## src/rtl/seq_pattern_gen_pkg.sv

```systemverilog
// Shared types and constants for the a..e temporal pattern generator.
package seq_pattern_pkg;

    // Pattern selected at launch.
    typedef enum logic [1:0] {
        MODE_CONSEC    = 2'd0,
        MODE_GOTO      = 2'd1,
        MODE_INTERSECT = 2'd2,
        MODE_UNTIL     = 2'd3
    } mode_e;

    // Sequencer phases; the encoding is what the debug state output shows.
    typedef enum logic [2:0] {
        IDLE = 3'd0,
        LEAD = 3'd1,
        BODY = 3'd2,
        GAP  = 3'd3,
        TAIL = 3'd4,
        FIN  = 3'd5
    } state_e;

    // Fixed length of the INTERSECT pattern in cycles.
    localparam int INTERSECT_LEN = 4;

endpackage

```

## src/rtl/seq_pattern_gen_if.sv

```systemverilog
// Command/response bundle between a pattern requester and the generator.
//
// Handshake: start is a single-cycle request that the generator samples only
// while idle (busy=0 and done=0); mode, rep_cnt and gap are captured on the
// same edge. busy is high for every pattern cycle, done pulses for one cycle
// after the last pattern cycle, and a request is accepted again from the
// cycle after done. dbg_state mirrors the sequencer state register.
interface seq_pattern_gen_if #(
    parameter int CNT_W = 4,
    parameter int GAP_W = 3
);
    logic             start;
    logic [1:0]       mode;
    logic [CNT_W-1:0] rep_cnt;
    logic [GAP_W-1:0] gap;
    logic             busy;
    logic             done;
    logic             a;
    logic             b;
    logic             c;
    logic             d;
    logic             e;
    logic [2:0]       dbg_state;

    // Requester side.
    modport master (
        output start, mode, rep_cnt, gap,
        input  busy, done, a, b, c, d, e, dbg_state
    );

    // Generator side.
    modport slave (
        input  start, mode, rep_cnt, gap,
        output busy, done, a, b, c, d, e, dbg_state
    );
endinterface

```

## src/rtl/seq_pattern_gen_cnt.sv

```systemverilog
// Loadable down-counter that saturates at zero instead of wrapping.
module seq_pattern_cnt #(
    parameter int W = 4
) (
    input  logic         clk,
    input  logic         reset,
    input  logic         load_i,
    input  logic [W-1:0] load_val_i,
    input  logic         dec_i,
    output logic [W-1:0] cnt_o,
    output logic         zero_o
);

    logic [W-1:0] cnt_q;

    // Load wins over decrement; decrement stops at zero.
    always_ff @(posedge clk or posedge reset) begin
        if (reset) begin
            cnt_q <= '0;
        end else if (load_i) begin
            cnt_q <= load_val_i;
        end else if (dec_i && (cnt_q != '0)) begin
            cnt_q <= cnt_q - W'(1);
        end
    end

    assign cnt_o  = cnt_q;
    assign zero_o = (cnt_q == '0);

endmodule

```

## src/rtl/seq_pattern_gen.sv

```systemverilog
// Temporal pattern generator for the a..e control lines: consecutive
// repetition, goto repetition, intersect and until. Every output is a flop
// whose next value is computed together with the next state.
module seq_pattern_gen
    import seq_pattern_pkg::*;
#(
    parameter int CNT_W = 4,
    parameter int GAP_W = 3
) (
    input  logic                clk,
    input  logic                reset,
    seq_pattern_gen_if.slave    bus
);

    localparam logic [2:0] ST_IDLE = IDLE;
    localparam logic [2:0] ST_LEAD = LEAD;
    localparam logic [2:0] ST_BODY = BODY;
    localparam logic [2:0] ST_GAP  = GAP;
    localparam logic [2:0] ST_TAIL = TAIL;
    localparam logic [2:0] ST_FIN  = FIN;

    logic [2:0]       state_q, state_d;
    mode_e            mode_q, mode_d;
    logic [GAP_W-1:0] gap_q, gap_d;
    logic             busy_q, busy_d;
    logic             done_q, done_d;
    logic             a_q, a_d;
    logic             b_q, b_d;
    logic             c_q, c_d;
    logic             d_q, d_d;
    logic             e_q, e_d;

    logic             rep_load, rep_dec, rep_zero;
    logic [CNT_W-1:0] rep_val, rep_cnt;
    logic             gap_load, gap_dec, gap_zero;
    logic [GAP_W-1:0] gap_val, gap_cnt;
    logic [CNT_W-1:0] eff_n;
    mode_e            req_mode;

    assign req_mode = mode_e'(bus.mode);
    // A requested count of zero behaves like one.
    assign eff_n    = (bus.rep_cnt == '0) ? CNT_W'(1) : bus.rep_cnt;

    // Repetition counter: b repeats (CONSEC/GOTO), a cycles (UNTIL) or
    // intersect body cycles.
    seq_pattern_cnt #(.W(CNT_W)) u_rep_cnt (
        .clk        (clk),
        .reset      (reset),
        .load_i     (rep_load),
        .load_val_i (rep_val),
        .dec_i      (rep_dec),
        .cnt_o      (rep_cnt),
        .zero_o     (rep_zero)
    );

    // Gap counter: rests at the captured gap between GOTO gaps, counts down
    // through a gap and is reloaded when the gap ends.
    seq_pattern_cnt #(.W(GAP_W)) u_gap_cnt (
        .clk        (clk),
        .reset      (reset),
        .load_i     (gap_load),
        .load_val_i (gap_val),
        .dec_i      (gap_dec),
        .cnt_o      (gap_cnt),
        .zero_o     (gap_zero)
    );

    // Next state, counter controls and next values of every output.
    always_comb begin
        state_d  = state_q;
        mode_d   = mode_q;
        gap_d    = gap_q;
        done_d   = 1'b0;
        a_d      = 1'b0;
        b_d      = 1'b0;
        c_d      = 1'b0;
        d_d      = 1'b0;
        e_d      = 1'b0;
        rep_load = 1'b0;
        rep_val  = eff_n;
        rep_dec  = 1'b0;
        gap_load = 1'b0;
        gap_val  = gap_q;
        gap_dec  = 1'b0;

        case (state_q)
            ST_IDLE: begin
                if (bus.start) begin
                    state_d  = ST_LEAD;
                    mode_d   = req_mode;
                    gap_d    = bus.gap;
                    rep_load = 1'b1;
                    rep_val  = (req_mode == MODE_INTERSECT)
                               ? CNT_W'(INTERSECT_LEN - 2) : eff_n;
                    gap_load = 1'b1;
                    gap_val  = bus.gap;
                    a_d      = 1'b1;
                    c_d      = (req_mode == MODE_INTERSECT);
                end
            end

            ST_LEAD: begin
                state_d = ST_BODY;
                case (mode_q)
                    MODE_CONSEC,
                    MODE_GOTO:      b_d = 1'b1;
                    MODE_INTERSECT: d_d = 1'b1;
                    MODE_UNTIL: begin
                        // Counter now tracks a cycles still owed after t0.
                        rep_dec = 1'b1;
                        if (rep_cnt == CNT_W'(1)) b_d = 1'b1;
                        else                      a_d = 1'b1;
                    end
                    default: state_d = ST_IDLE;
                endcase
            end

            ST_BODY: begin
                case (mode_q)
                    MODE_CONSEC: begin
                        if (rep_cnt == CNT_W'(1)) begin
                            state_d = ST_FIN;
                            done_d  = 1'b1;
                        end else begin
                            rep_dec = 1'b1;
                            b_d     = 1'b1;
                        end
                    end
                    MODE_GOTO: begin
                        if (rep_cnt == CNT_W'(1)) begin
                            state_d = ST_TAIL;
                            c_d     = 1'b1;
                        end else begin
                            rep_dec = 1'b1;
                            if (gap_zero) b_d     = 1'b1;
                            else          state_d = ST_GAP;
                        end
                    end
                    MODE_INTERSECT: begin
                        if (rep_cnt == CNT_W'(1)) begin
                            state_d = ST_TAIL;
                            b_d     = 1'b1;
                            e_d     = 1'b1;
                        end else begin
                            rep_dec = 1'b1;
                        end
                    end
                    MODE_UNTIL: begin
                        if (rep_zero) begin
                            state_d = ST_FIN;
                            done_d  = 1'b1;
                        end else begin
                            rep_dec = 1'b1;
                            if (rep_cnt == CNT_W'(1)) b_d = 1'b1;
                            else                      a_d = 1'b1;
                        end
                    end
                    default: state_d = ST_IDLE;
                endcase
            end

            ST_GAP: begin
                if (gap_cnt <= GAP_W'(1)) begin
                    state_d  = ST_BODY;
                    b_d      = 1'b1;
                    gap_load = 1'b1;
                end else begin
                    gap_dec = 1'b1;
                end
            end

            ST_TAIL: begin
                state_d = ST_FIN;
                done_d  = 1'b1;
            end

            ST_FIN: begin
                state_d = ST_IDLE;
            end

            default: begin
                state_d = ST_IDLE;
            end
        endcase

        busy_d = (state_d == ST_LEAD) || (state_d == ST_BODY) ||
                 (state_d == ST_GAP)  || (state_d == ST_TAIL);
    end

    // State, captured launch parameters and registered outputs.
    always_ff @(posedge clk or posedge reset) begin
        if (reset) begin
            state_q <= ST_IDLE;
            mode_q  <= MODE_CONSEC;
            gap_q   <= '0;
            busy_q  <= 1'b0;
            done_q  <= 1'b0;
            a_q     <= 1'b0;
            b_q     <= 1'b0;
            c_q     <= 1'b0;
            d_q     <= 1'b0;
            e_q     <= 1'b0;
        end else begin
            state_q <= state_d;
            mode_q  <= mode_d;
            gap_q   <= gap_d;
            busy_q  <= busy_d;
            done_q  <= done_d;
            a_q     <= a_d;
            b_q     <= b_d;
            c_q     <= c_d;
            d_q     <= d_d;
            e_q     <= e_d;
        end
    end

    assign bus.busy      = busy_q;
    assign bus.done      = done_q;
    assign bus.a         = a_q;
    assign bus.b         = b_q;
    assign bus.c         = c_q;
    assign bus.d         = d_q;
    assign bus.e         = e_q;
    assign bus.dbg_state = state_q;

endmodule
```

## src/flat_wrapper.sv

```systemverilog
// flat-port wrapper written by rule: the top's interface ports become plain ports
module seq_pattern_gen_flat import seq_pattern_pkg::*;
#(
    parameter int CNT_W = 4,
    parameter int GAP_W = 3
)
  (clk, reset, bus_start, bus_mode, bus_rep_cnt, bus_gap, bus_busy, bus_done, bus_a, bus_b, bus_c, bus_d, bus_e, bus_dbg_state);
  seq_pattern_gen_if #(.CNT_W(CNT_W), .GAP_W(GAP_W)) bus_i ();
  input  logic clk;
  input  logic reset;
  input wire logic [$bits(bus_i.start)-1:0] bus_start;
  input wire logic [$bits(bus_i.mode)-1:0] bus_mode;
  input wire logic [$bits(bus_i.rep_cnt)-1:0] bus_rep_cnt;
  input wire logic [$bits(bus_i.gap)-1:0] bus_gap;
  output wire logic [$bits(bus_i.busy)-1:0] bus_busy;
  output wire logic [$bits(bus_i.done)-1:0] bus_done;
  output wire logic [$bits(bus_i.a)-1:0] bus_a;
  output wire logic [$bits(bus_i.b)-1:0] bus_b;
  output wire logic [$bits(bus_i.c)-1:0] bus_c;
  output wire logic [$bits(bus_i.d)-1:0] bus_d;
  output wire logic [$bits(bus_i.e)-1:0] bus_e;
  output wire logic [$bits(bus_i.dbg_state)-1:0] bus_dbg_state;
  assign bus_i.start = bus_start;
  assign bus_i.mode = bus_mode;
  assign bus_i.rep_cnt = bus_rep_cnt;
  assign bus_i.gap = bus_gap;
  assign bus_busy = bus_i.busy;
  assign bus_done = bus_i.done;
  assign bus_a = bus_i.a;
  assign bus_b = bus_i.b;
  assign bus_c = bus_i.c;
  assign bus_d = bus_i.d;
  assign bus_e = bus_i.e;
  assign bus_dbg_state = bus_i.dbg_state;
  seq_pattern_gen #(.CNT_W(CNT_W), .GAP_W(GAP_W)) u_core (.clk(clk), .reset(reset), .bus(bus_i));
endmodule
```

## config.mk

```make
export PLATFORM = ihp-sg13g2
export DESIGN_NAME = seq_pattern_gen_flat
export DESIGN_NICKNAME = d
export VERILOG_FILES = /design/src/rtl/seq_pattern_gen_pkg.sv /design/src/rtl/seq_pattern_gen_if.sv /design/src/rtl/seq_pattern_gen_cnt.sv /design/src/rtl/seq_pattern_gen.sv /design/src/flat_wrapper.sv
export SDC_FILE = /design/constraint.sdc
export NUM_CORES = 1
export LEC_CHECK = 0
export ABC_AREA = 1
export CORE_UTILIZATION = 50
export DETAILED_ROUTE_END_ITERATION = 6
export DONT_BUFFER_PORTS = 1
export HOLD_SLACK_MARGIN = 0.15
export PLACE_DENSITY = 0.71
export SLEW_MARGIN = 10
export SYNTH_ARGS = -nofsm -noshare
export SYNTH_HDL_FRONTEND = slang
export SYNTH_HIERARCHICAL = 1
export SYNTH_SLANG_ARGS = --single-unit
```

## constraint.sdc

```tcl
create_clock -name clk -period 1.77 [get_ports clk]
set_input_delay 0.354 -clock clk [delete_from_list [all_inputs] [get_ports clk]]
set_output_delay 0.354 -clock clk [all_outputs]
set_load 0.01 [all_outputs]
```

* After elaboration in Yosys (flattened, before gate mapping) *
Cells that the tools add are included.
Widths: inputs -> output; s select.

storage, ports and cells
  register bits after elaboration = 22
  bits of input ports = 12
  output and inout port bits = 10
  word-level logic and storage cells = 96

operators by class
  add/subtract/negate cells = 2
  order comparisons = 1
  eq/ne operators = 13
  mux-type cells = 51
  reduce and logical (&&, ||, !) cells = 17

operator list
  operator             count
  $mux 3               11
  $mux 4               6
  $mux 1               22
  $pmux 3 s5           1
  $pmux 1 s2           7
  $eq 3x2->1 const B   4
  $pmux 3 s4           1
  $logic_not 4->1      2
  $eq 2x2->1 const B   3
  $eq 3x1->1 const B   2
  $eq 3x3->1 const B   2
  $logic_not 3->1      2
  $pmux 1 s3           2
  $eq 4x1->1 const B   1
  $pmux 1 s4           1
  $reduce_bool 2->1    2
  $reduce_bool 4->1    1
  $sub 4x1->4 const B  1
  $le 3x1->1 const B   1
  $logic_or 1x1->1     3
  $reduce_bool 3->1    1
  $reduce_or 3->1      1
  $sub 3x1->3 const B  1
  $eq 2x1->1 const B   1
  4 further kinds      5

* Logic depth before layout (Yosys ltp) *
Gate-level depths: netlist of run 1.

  word-level depth = 9
  mapped depth = 12
  mapped depth without buffers = 12

* Hierarchy *
The synthesis of run 1 kept the hierarchy.

by module, submodules not included
  module                              times used  cells an instance  area each (µm²)
  seq_pattern_gen                     1           111                1598.5
  seq_pattern_cnt (u_core.u_rep_cnt)  1           38                 477.2
  seq_pattern_cnt (u_core.u_gap_cnt)  1           28                 353.8

* Worst setup path after synthesis of run 1 *
OpenSTA, ideal clock, no wires.

  path type = flip-flop to flip-flop
  start point = register u_core.u_rep_cnt.cnt_q[0], in the netlist u_core/u_rep_cnt/cnt_o[0]
  end point = register u_core.u_rep_cnt.cnt_q[0], in the netlist u_core/u_rep_cnt/cnt_o[0]
  library setup time = 128 ps
  data arrival time = 950 ps
  required time = 1642 ps
  setup slack = 692 ps
  stages on the path, launching flop included = 12
  buffers on the path = 0
  period minus slack after synthesis = 1078 ps
  path through = dfrbpq_1 -> nor2_2 -> nand3_1 -> inv_1 -> nand2_1 -> inv_1 -> nor2_1 -> o21ai_1 -> nand2_1 -> nand2_2 -> nand2_2 -> o21ai_1

on the way
  longest elaborated chain between the ends = 6

ends and longest elaborated chain
  item                                line                       RTL
  from (decl)                         seq_pattern_gen_cnt.sv:14  logic [W-1:0] cnt_q;
  from (signal assigned)              seq_pattern_gen_cnt.sv:21  cnt_q <= load_val_i;
  from (signal assigned)              seq_pattern_gen_cnt.sv:23  cnt_q <= cnt_q - W'(1);
  $logic_not 4->1                     seq_pattern_gen_cnt.sv:28  assign zero_o = (cnt_q == '0);
  net u_core.rep_zero                 seq_pattern_gen.sv:33      logic rep_load, rep_dec, rep_zero;
  $mux 1                              seq_pattern_gen.sv:149     if (rep_zero) begin
  $pmux 1 s2                          seq_pattern_gen.sv:119     case (mode_q)
  $pmux 1 s2                          seq_pattern_gen.sv:86      case (state_q)
  net u_core.rep_dec                  seq_pattern_gen.sv:33
  $logic_and 1x1->1                   seq_pattern_gen_cnt.sv:22  end else if (dec_i && (cnt_q != '0)) begin
  $reduce_bool 2->1 (no source line)  --

The timed path passes the listed nets, and every way through them passes these cells. The select of a mux whose other input is x is not followed.
A chain may end at the register's enable or synchronous reset.

* Worst setup path after layout of run 1 *
Ends and elaborated chain as after synthesis.

==> results of run 1 <==
## state kept, by name (all words and copies together), names as in the netlist
register and cells:
u_core/u_rep_cnt/cnt_o 4, u_core/bus.c 1, u_core/bus.busy 1, u_core/bus.e 1, u_core/bus.dbg_state 3, u_core/bus.a 1, u_core/mode_q 2, u_core/u_gap_cnt/cnt_o 3
u_core/bus.d 1, u_core/gap_q 3, u_core/bus.done 1, u_core/bus.b 1
## stage by stage
step	util, %	setup WS (ns)	instance area [µm²]	cells
2_1_floorplan	-	0.692	2430	177
3_3_place_gp	51.7	0.515	2430	179
3_5_place_dp	51.7	0.482	2430	179
4_1_cts	52.9	0.464	2490	186
5_1_grt	52.9	0.287	2490	186
6_report	52.9	0.475	2490	186
## worst paths after layout
check	depth (start not counted)	to	slack [ns]
min in group asynchronous	1	u_core/u_gap_cnt/cnt_o[0]	0.33
max in group asynchronous	2	u_core/mode_q[1]	1.03
min reg2reg	2	u_core/u_gap_cnt/cnt_o[2]	0.33
min	2	u_core/mode_q[1]	0.26
max	11	u_core/u_rep_cnt/cnt_o[0]	0.47
max reg2reg	11	u_core/u_rep_cnt/cnt_o[0]	0.47
## power by group
group | switching (µW) | total, µW | internal, µW
Sequential | 139 | 1110 | 973
Combinational | 492 | 827 | 335
Clock | 102 | 162 | 59.8
## cell type report
class | instances | area (µm²)
clock inverter | 2 | 10.9
sequential | 22 | 1080
timing repair buffer | 4 | 29.0
inverter | 35 | 207
fill | 277 | 2220
clock buffer | 5 | 45.4
multi-input combinational | 118 | 1120
## layout by cell type, fill, tap and decap left out
cell type / n
a21o_1: 3
a21oi_1: 7
a21oi_2: 1
and2_1: 1
buf_1: 4
buf_2: 5
dfrbpq_1: 22
inv_1: 32
inv_2: 3
inv_4: 2
mux2_1: 3
nand2_1: 28
nand2_2: 10
nand2b_1: 2
nand2b_2: 1
nand3_1: 12
nand3b_1: 2
nand4_1: 1
nor2_1: 14
nor2_2: 10
nor2b_1: 4
nor2b_2: 2
nor3_1: 1
nor3_2: 1
nor4_1: 1
o21ai_1: 12
xnor2_1: 1
xor2_1: 1
## critical path, cell delays in order (launching register included)
cell and delay (ns):
dfrbpq_1 0.25, nor2_2 0.10, nand3_1 0.13, inv_1 0.07, nand2_1 0.10, inv_1 0.06
nor2_1 0.04, o21ai_1 0.07, nand2_1 0.09, nand2_2 0.07, nand2_2 0.09, o21ai_1 0.09
## logic make-up (layout without fill, tap and decap cells)
family / Yosys count / count (layout) / share of synthesized area [%]
flip-flops: 22 / 22 / 44.4
AND/OR/NAND/NOR: 90 / 90 / 33.2
XOR/XNOR: 2 / 2 / 1.19
multiplexers: 3 / 3 / 2.24
AO/OA/AOI/OAI: 23 / 23 / 9.26
buffers and inverters: 37 / 46 / 9.71
## routing by layer
metal / global-route usage (%) / vias to the layer above
Metal5: 0 / -
Metal4: 0 / 0
Metal3: 8.32 / 37
Metal2: 14.8 / 466
Metal1: - / 580
==> impl_metrics.env, run 1 <==
export IMPL_avgSynthCellArea_um2=13.7
export IMPL_max_freq_mhz=772
export IMPL_fin_setup_tns_ns=0
export IMPL_vias=1083
export IMPL_antenna_found_initial=0
export IMPL_clock_skew_ns=0.00937
export IMPL_clock_tree_root_cell="buf_2"
export IMPL_maxSlewHeadroom_pct=90.4
export IMPL_postCtsSetupBuffers=0
export IMPL_routedWlPerCell_um=20.9
export IMPL_cp_end_kind="flop"
export IMPL_synth_largest_area_cell="dfrbpq_1"
export IMPL_ys_warn_count=6
export IMPL_die_h_um=105
export IMPL_finalPower_uw=2100
export IMPL_status="finished, final reports clean"
export IMPL_hp_class="in2reg"
export IMPL_die_x_um=105
export IMPL_drt_iter0_drc=65
export IMPL_wl_metal2_um=2010
export IMPL_grt_first_pass_wirelength_um=6620
export IMPL_top_layer="Metal4"
export IMPL_timing_final_max_slew_violations=0
export IMPL_hp_start="bus_mode[1]"
export IMPL_htreeDepth=2
export IMPL_finalHoldViolCount=0
export IMPL_crit_path_start_kind="flop"
export IMPL_yosysMostFrequentCell="inv_1"
export IMPL_worst_ep_required_time_ns=1.84
export IMPL_track_usage_pct=5.57
export IMPL_synth_main_ff_cell="dfrbpq_1"
export IMPL_synth_top_area_share_pct=44.4
export IMPL_drc=0
export IMPL_avgViaCountPerCell=5.82
export IMPL_synth_seq_area_share_pct=44.4
export IMPL_cap_violations=0
export IMPL_p_leak_uw=0.148
export IMPL_hpwl_um=3120
export IMPL_yosysUniqueCellTypes=27
export IMPL_synthTopCellsByCount="inv_1, nand2_1, dfrbpq_1, nor2_1"
export IMPL_drive_gt1_share_pct=18.8
export IMPL_drv_fanout=0
export IMPL_gr_total_overflow=0
export IMPL_portBuffers=0
export IMPL_syn_to_final_growth_pct=2.32
export IMPL_layout_nets=198
export IMPL_ctsHoldBuffers=0
export IMPL_clock_sinks=22
export IMPL_clockBufferDepth=2
export IMPL_fin_hold_ws_ns=0.264
export IMPL_post_route_period_util_pct=73.2
export IMPL_route_metal4_wl_um=150
export IMPL_grt_max_degree=9
export IMPL_syn_cell_area_um2=2430
export IMPL_tightest_slew_ns=0.241
export IMPL_crit_type="reg2reg"
export IMPL_irDropWorstVdd_v=0.0322
export IMPL_n_tap_cell=0
export IMPL_ys_ff_latch=22
export IMPL_finalWeightedCongestion=0.542
export IMPL_syn_nets=189
export IMPL_routed_wl_um=3890
export IMPL_row_count=18
export IMPL_cp_arrival_ns=1.37
export IMPL_die_area_um2=11000
export IMPL_rsz0062_at_grt="false"
export IMPL_clk_latency_ns=0.20
export IMPL_path_max_fanout=5
export IMPL_clk_pin_slew_ns=0.06
export IMPL_detail_route_antenna_nets=0
export IMPL_core_um2=4700
export IMPL_numCtsBuffers=5
export IMPL_cts_tree="done"
export IMPL_postSynthCellCount=177
export IMPL_synth_area_leaders="dfrbpq_1, nand2_1, inv_1"
export IMPL_setup_viol=0
export IMPL_cts_resized=0
export IMPL_dr_pass1_iters=4
export IMPL_crit_start="u_core/u_rep_cnt/cnt_o[0]"
export IMPL_period_needed_ns=1.30
export IMPL_grt_pass1_vias=1135
export IMPL_p_per_area_nw_per_um2=846
export IMPL_ios=22
export IMPL_initial_core_util_pct=51.7
export IMPL_wl_metal3_um=1730
export IMPL_r2r_start="u_core/u_rep_cnt/cnt_o[0]"
export IMPL_antennaDiodeCount=0
Power figures use the tool's default switching activity.
==> inputs of run 2 (changes only) <==
--- a/config.mk
+++ b/config.mk
@@ -10,7 +10,7 @@
 export DETAILED_ROUTE_END_ITERATION = 6
 export DONT_BUFFER_PORTS = 1
 export HOLD_SLACK_MARGIN = 0.15
-export PLACE_DENSITY = 0.71
+export PLACE_DENSITY = 0.74
 export SLEW_MARGIN = 10
 export SYNTH_ARGS = -nofsm -noshare
 export SYNTH_HDL_FRONTEND = slang
==> constraint.sdc (replaced) <==
create_clock -name clk -period 1.1 [get_ports clk]
set_input_delay 0.22 -clock clk [delete_from_list [all_inputs] [get_ports clk]]
set_output_delay 0.22 -clock clk [all_outputs]
set_load 0.01 [all_outputs]
==> impl_metrics.env, run 2 (synthesized netlist as in run 1, its figures left out) <==
export IMPL_r2r_end="u_core/u_rep_cnt/cnt_o[0]"
export IMPL_crit_path_start_kind="flop"
export IMPL_maxSlewHeadroom_pct=90.6
export IMPL_hold_path_depth=1
export IMPL_core_um2=4700
export IMPL_hp_class="in2reg"
export IMPL_avgViaCountPerCell=5.58
export IMPL_ios=22
export IMPL_fin_setup_tns_ns=-0.0615
export IMPL_max_freq_mhz=889
export IMPL_hpwl_um=3300
export IMPL_p_leak_uw=0.130
export IMPL_tightest_slew_ns=0.235
export IMPL_r2r_setup_slack_ns=-0.02
export IMPL_rsz0062_at_grt="true"
export IMPL_finalHoldViolCount=0
export IMPL_clock_skew_ns=0.0124
export IMPL_portBuffers=0
export IMPL_cp_common_cell="nand2_2"
export IMPL_largest_reg_flops=4
export IMPL_violations="negative setup slack"
export IMPL_drv_fanout=0
export IMPL_vias=1255
export IMPL_holdPathEnd="u_core/gap_q[1]"
export IMPL_drive_gt1_share_pct=27.1
export IMPL_grt_first_pass_wirelength_um=7450
export IMPL_path_max_fanout=6
export IMPL_finalWeightedCongestion=0.543
export IMPL_path_cells="buf_2, inv_2, nor2_2, nand2_2, o21ai_1, nand2_1, nand2_2, nand2_2, o21ai_1"
export IMPL_worst_ep_required_time_ns=1.18
export IMPL_antennaDiodeCount=0
export IMPL_p_per_area_nw_per_um2=1330
export IMPL_fin_hold_ws_ns=0.168
export IMPL_routedWlPerCell_um=20.5
export IMPL_die_area_um2=11000
export IMPL_cap_violations=0
export IMPL_detail_route_antenna_nets=0
export IMPL_crit_slowest_cell="dfrbpq_2"
export IMPL_clockBufferDepth=2
export IMPL_antenna_found_initial=0
export IMPL_numCtsBuffers=5
export IMPL_die_h_um=105
export IMPL_post_route_period_util_pct=102
export IMPL_setup_viol=4
export IMPL_track_usage_pct=6.20
export IMPL_r2r_start="u_core/u_rep_cnt/cnt_o[0]"
export IMPL_clk_pin_slew_ns=0.08
export IMPL_routed_wl_um=4620
export IMPL_syn_to_final_growth_pct=18.7
export IMPL_clock_sinks=22
export IMPL_r2r_cells=9
export IMPL_postPlaceCellArea_um2=2560
export IMPL_status="finished with violations"
export IMPL_worst_slack_ns=-0.0250
export IMPL_n_tap_cell=0
export IMPL_initial_core_util_pct=51.7
export IMPL_crit_type="reg2reg"
export IMPL_clk_latency_ns=0.20
export IMPL_timing_final_max_slew_violations=0
export IMPL_finalPower_uw=3840
export IMPL_gr_total_overflow=0
export IMPL_stdcell_area_um2=2880
export IMPL_irDropWorstVdd_v=0.0159
export IMPL_drt_iter0_drc=74
export IMPL_grt_max_degree=9
export IMPL_die_x_um=105
export IMPL_grt_pass1_vias=1229
export IMPL_final_cell_mix="inv_1, buf_1, nand2_1"
export IMPL_cts_tree="done"
export IMPL_row_count=18
export IMPL_critPathMaxStageDelay_ns=0.21
export IMPL_htreeDepth=2
export IMPL_period_needed_ns=1.12
export IMPL_layout_nets=237
export IMPL_drc=0
export IMPL_clock_tree_root_cell="buf_2"
export IMPL_dr_pass1_iters=4
export IMPL_hp_start="bus_gap[1]"
export IMPL_pre_cts_ws_ns=-0.0471
export IMPL_cp_arrival_ns=1.20
export IMPL_cp_end_kind="flop"
## run 2: cell count changes in the layout (fill, tap and decap cells not counted), sizes merged
cell | before | now
dlygate4sd3 | 0 | 3
buf | 9 | 45
## run 2: cell type report
| type | instances | area (µm²) |
|---|---|---|
| Clock inverter | 2 | 10.9 |
| Inverter | 35 | 218 |
| Multi-Input combinational cell | 118 | 1150 |
| Timing Repair Buffer | 43 | 372 |
| Fill cell | 254 | 1820 |
| Sequential cell | 22 | 1090 |
| Clock buffer | 5 | 45.4 |
## run 2: how the worst max path moves through the flow
stage                                   start                   endpoint  slack [ns]
floorplan           u_core/u_rep_cnt/cnt_o[0]  u_core/u_rep_cnt/cnt_o[0]        0.02
detailed placement  u_core/u_rep_cnt/cnt_o[1]  u_core/u_rep_cnt/cnt_o[0]       -0.05
CTS                 u_core/u_rep_cnt/cnt_o[0]  u_core/u_rep_cnt/cnt_o[0]       -0.01
global placement    u_core/u_rep_cnt/cnt_o[1]  u_core/u_rep_cnt/cnt_o[1]       -0.01
finish              u_core/u_rep_cnt/cnt_o[0]  u_core/u_rep_cnt/cnt_o[0]       -0.02
global route        u_core/u_rep_cnt/cnt_o[0]               u_core/bus.b       -0.13
## run 2: what timing repair did
action | 4_1_cts | 5_1_grt
setup buffers | 15 | 7
hold buffers | 3 | 0
setup endpoints to repair | 4 | 10
gates resized for setup | 9 | 16
pin swaps | 7 | 13
endpoints found under the hold margin | 3 | 0
## run 2: stage by stage
stage               util [%]  std cells
floorplan                  -        177
global placement        54.5        195
detailed placement      54.5        195
CTS                     59.5        220
global route            61.3        225
finish                  61.3        225
## run 2: where the power goes
| group | internal (µW) | total (µW) | switching, µW |
|---|---|---|---|
| registers | 1580 | 1760 | 177 |
| logic | 781 | 1810 | 1030 |
| clock network | 96.7 | 275 | 179 |
| total | 2460 | 3840 | 1380 |
## run 2: worst max-delay path, delay by kind of cell (launching register included)
family,cells,cell delay [ns]
AND/OR/NAND/NOR,5,0.42
buffers and inverters,2,0.11
flip-flops,1,0.21
AO/OA/AOI/OAI,2,0.25
## run 2: routing by layer
| metal | vias up | wire (µm) | global-route usage, % |
|---|---|---|---|
| Metal1 | 657 | - | - |
| Metal2 | 555 | 2540 | 17.1 |
| Metal3 | 41 | 1870 | 8.78 |
| Metal4 | 2 | 201 | 0 |
| Metal5 | - | 7 | 0 |
==> inputs of run 3 (changes only) <==
--- a/config.mk
+++ b/config.mk
@@ -5,7 +5,6 @@
 export SDC_FILE = /design/constraint.sdc
 export NUM_CORES = 1
 export LEC_CHECK = 0
-export ABC_AREA = 1
 export CORE_UTILIZATION = 50
 export DETAILED_ROUTE_END_ITERATION = 6
 export DONT_BUFFER_PORTS = 1
==> impl_metrics.env, run 3 <==
export IMPL_syn_nets=166
export IMPL_synth_main_ff_cell="dfrbpq_1"
export IMPL_finalHoldViolCount=0
export IMPL_period_needed_ns=1.15
export IMPL_final_cell_mix="buf_1, o21ai_1, dfrbpq_1"
export IMPL_die_h_um=104
export IMPL_n_tap_cell=0
export IMPL_layout_commonest_cell="buf_1"
export IMPL_irDropWorstVdd_v=0.0166
export IMPL_hp_class="in2reg"
export IMPL_layout_nets=226
export IMPL_clockBufferDepth=2
export IMPL_grt_max_degree=9
export IMPL_crit_path_start_kind="flop"
export IMPL_clk_latency_ns=0.20
export IMPL_yosysUniqueCellTypes=30
export IMPL_avgViaCountPerCell=5.96
export IMPL_postSynthCellCount=154
export IMPL_largest_reg_flops=4
export IMPL_setup_viol=5
export IMPL_die_x_um=104
export IMPL_cp_end_kind="flop"
export IMPL_clk_pin_slew_ns=0.07
export IMPL_numCtsBuffers=5
export IMPL_path_max_fanout=3
export IMPL_row_count=17
export IMPL_drive_gt1_share_pct=19.1
export IMPL_vias=1282
export IMPL_wl_metal3_um=1740
export IMPL_cap_violations=0
export IMPL_die_area_um2=10800
export IMPL_drv_fanout=0
export IMPL_worst_ep_required_time_ns=1.17
export IMPL_synthTopCellsByCount="dfrbpq_1, o21ai_1, inv_1, nand2_1, a21oi_1"
export IMPL_htreeDepth=2
export IMPL_avgSynthCellArea_um2=15.5
export IMPL_detail_route_antenna_nets=0
export IMPL_ys_ff_latch=22
export IMPL_tightest_slew_ns=0.228
export IMPL_route_metal4_wl_um=333
export IMPL_crit_slowest_cell="dfrbpq_2"
export IMPL_synth_seq_area_share_pct=45.2
export IMPL_routed_wl_um=4580
export IMPL_multi_input_area_um2=1140
export IMPL_grt_pass1_vias=1218
export IMPL_max_freq_mhz=867
export IMPL_cts_tree="done"
export IMPL_worst_slack_ns=-0.0538
export IMPL_ys_warn_count=6
export IMPL_grt_first_pass_wirelength_um=7160
export IMPL_pre_cts_ws_ns=-0.0685
export IMPL_synth_area_leaders="dfrbpq_1, o21ai_1, a21oi_1"
export IMPL_portBuffers=0
export IMPL_drc=0
export IMPL_maxSlewHeadroom_pct=90.9
export IMPL_finalCoreUtilization_pct=66.1
export IMPL_post_route_period_util_pct=105
export IMPL_antenna_found_initial=0
export IMPL_seq_area_um2=1090
export IMPL_fin_hold_ws_ns=0.186
export IMPL_gr_total_overflow=0
export IMPL_status="finished with violations"
export IMPL_antennaDiodeCount=0
export IMPL_wl_metal2_um=2500
export IMPL_stdcell_area_um2=2910
export IMPL_violations="negative setup slack"
export IMPL_crit_type="reg2reg"
export IMPL_critPathMaxStageDelay_ns=0.20
export IMPL_routedWlPerCell_um=21.3
export IMPL_clock_sinks=22
export IMPL_finalWeightedCongestion=0.519
export IMPL_syn_to_final_growth_pct=22.1
export IMPL_rsz0062_at_grt="true"
export IMPL_synth_largest_area_cell="dfrbpq_1"
export IMPL_p_per_area_nw_per_um2=1270
export IMPL_fill_cells=211
export IMPL_drt_iter0_drc=147
export IMPL_cp_arrival_ns=1.23
export IMPL_clock_tree_root_cell="buf_2"
export IMPL_path_cells="or4_1, inv_2, and2_1, and2_1, a21oi_2, a21oi_2, nor2_2, nor2b_2, nand3b_1, a22oi_1"
export IMPL_hpwl_um=3320
export IMPL_clock_skew_ns=0.0127
export IMPL_track_usage_pct=5.97
export IMPL_core_um2=4410
export IMPL_dr_pass1_iters=4
export IMPL_ios=22
export IMPL_synth_top_area_share_pct=45.2
export IMPL_p_leak_uw=0.114
export IMPL_timing_final_max_slew_violations=0
export IMPL_initial_core_util_pct=54.1
export IMPL_syn_cell_area_um2=2390
export IMPL_postPlaceCellArea_um2=2550
run 3: cell types whose count changed in the layout (fill, tap and decap cells not counted), moves of 5 or more:
cell | before | now
nand2_1 | 25 | 12
inv_1 | 30 | 14
and2_1 | 1 | 6
nor2_2 | 13 | 4
buf_1 | 30 | 45
buf_2 | 14 | 9
o21ai_1 | 12 | 22
nand2_2 | 13 | 1
nand2b_1 | 2 | 8
nand3_1 | 12 | 3
run 3: worst max-delay path, delay by kind of cell (launching register included):
kind | cells | cell delay [ns]
compound gates | 3 | 0.21
buf+inv | 1 | 0.03
simple gates | 6 | 0.57
flops | 1 | 0.20
run 3: timing repair:
item / in CTS / in global routing
pin swaps: 6 / 7
setup buffers: 9 / 10
endpoints found under the hold margin: 2 / 4
resized for setup: 2 / 8
hold buffers: 2 / 5
endpoints found under the setup margin: 8 / 13
run 3: through the flow:
step           TNS (ns)  power [µW]  instances
2_1_floorplan    -0.186        2840        154
3_3_place_gp   -0.00505        3130        183
3_5_place_dp     -0.227        3180        183
4_1_cts          -0.150        3530        202
5_1_grt          -0.748        3950        215
6_report         -0.192        3690        215
run 3: final cells by class:
type / count / area share, %
Inverter: 15 / 3.49
Clock buffer: 6 / 1.81
Timing Repair Buffer: 58 / 17.9
Clock inverter: 2 / 0.374
Multi-Input combinational cell: 112 / 39.0
Sequential cell: 22 / 37.4
run 3: logic make-up after synthesis:
group | count (synthesis) | share of synthesized area, %
simple gates | 68 | 26.2
flops | 22 | 45.2
buf+inv | 20 | 9.05
mux | 5 | 4.03
compound gates | 39 | 15.6
run 3: final timing paths:
path	startpoint	to	slack [ns]	depth (start not counted)
max in group asynchronous	reset	u_core/bus.d	0.55	2
max reg2reg	u_core/u_rep_cnt/cnt_o[2]	u_core/u_rep_cnt/cnt_o[1]	-0.05	10
min	bus_rep_cnt[3]	u_core/u_rep_cnt/cnt_o[3]	0.19	3
min in group asynchronous	reset	u_core/u_gap_cnt/cnt_o[1]	0.22	1
max	u_core/u_rep_cnt/cnt_o[2]	u_core/u_rep_cnt/cnt_o[1]	-0.05	10
min reg2reg	u_core/gap_q[1]	u_core/gap_q[1]	0.36	1
run 3: layer usage:
metal	global-route usage, %	vias to the layer above	share of wire (%)
Metal2	16.3	563	55
Metal5	0	-	0
Metal3	8.21	57	38
Metal4	0.541	0	7.3
Metal1	-	662	-
run 3: power by group:
group	total, µW	switching, µW	internal [µW]
Sequential	1720	160	1560
Combinational	1700	881	819
Clock	277	170	106
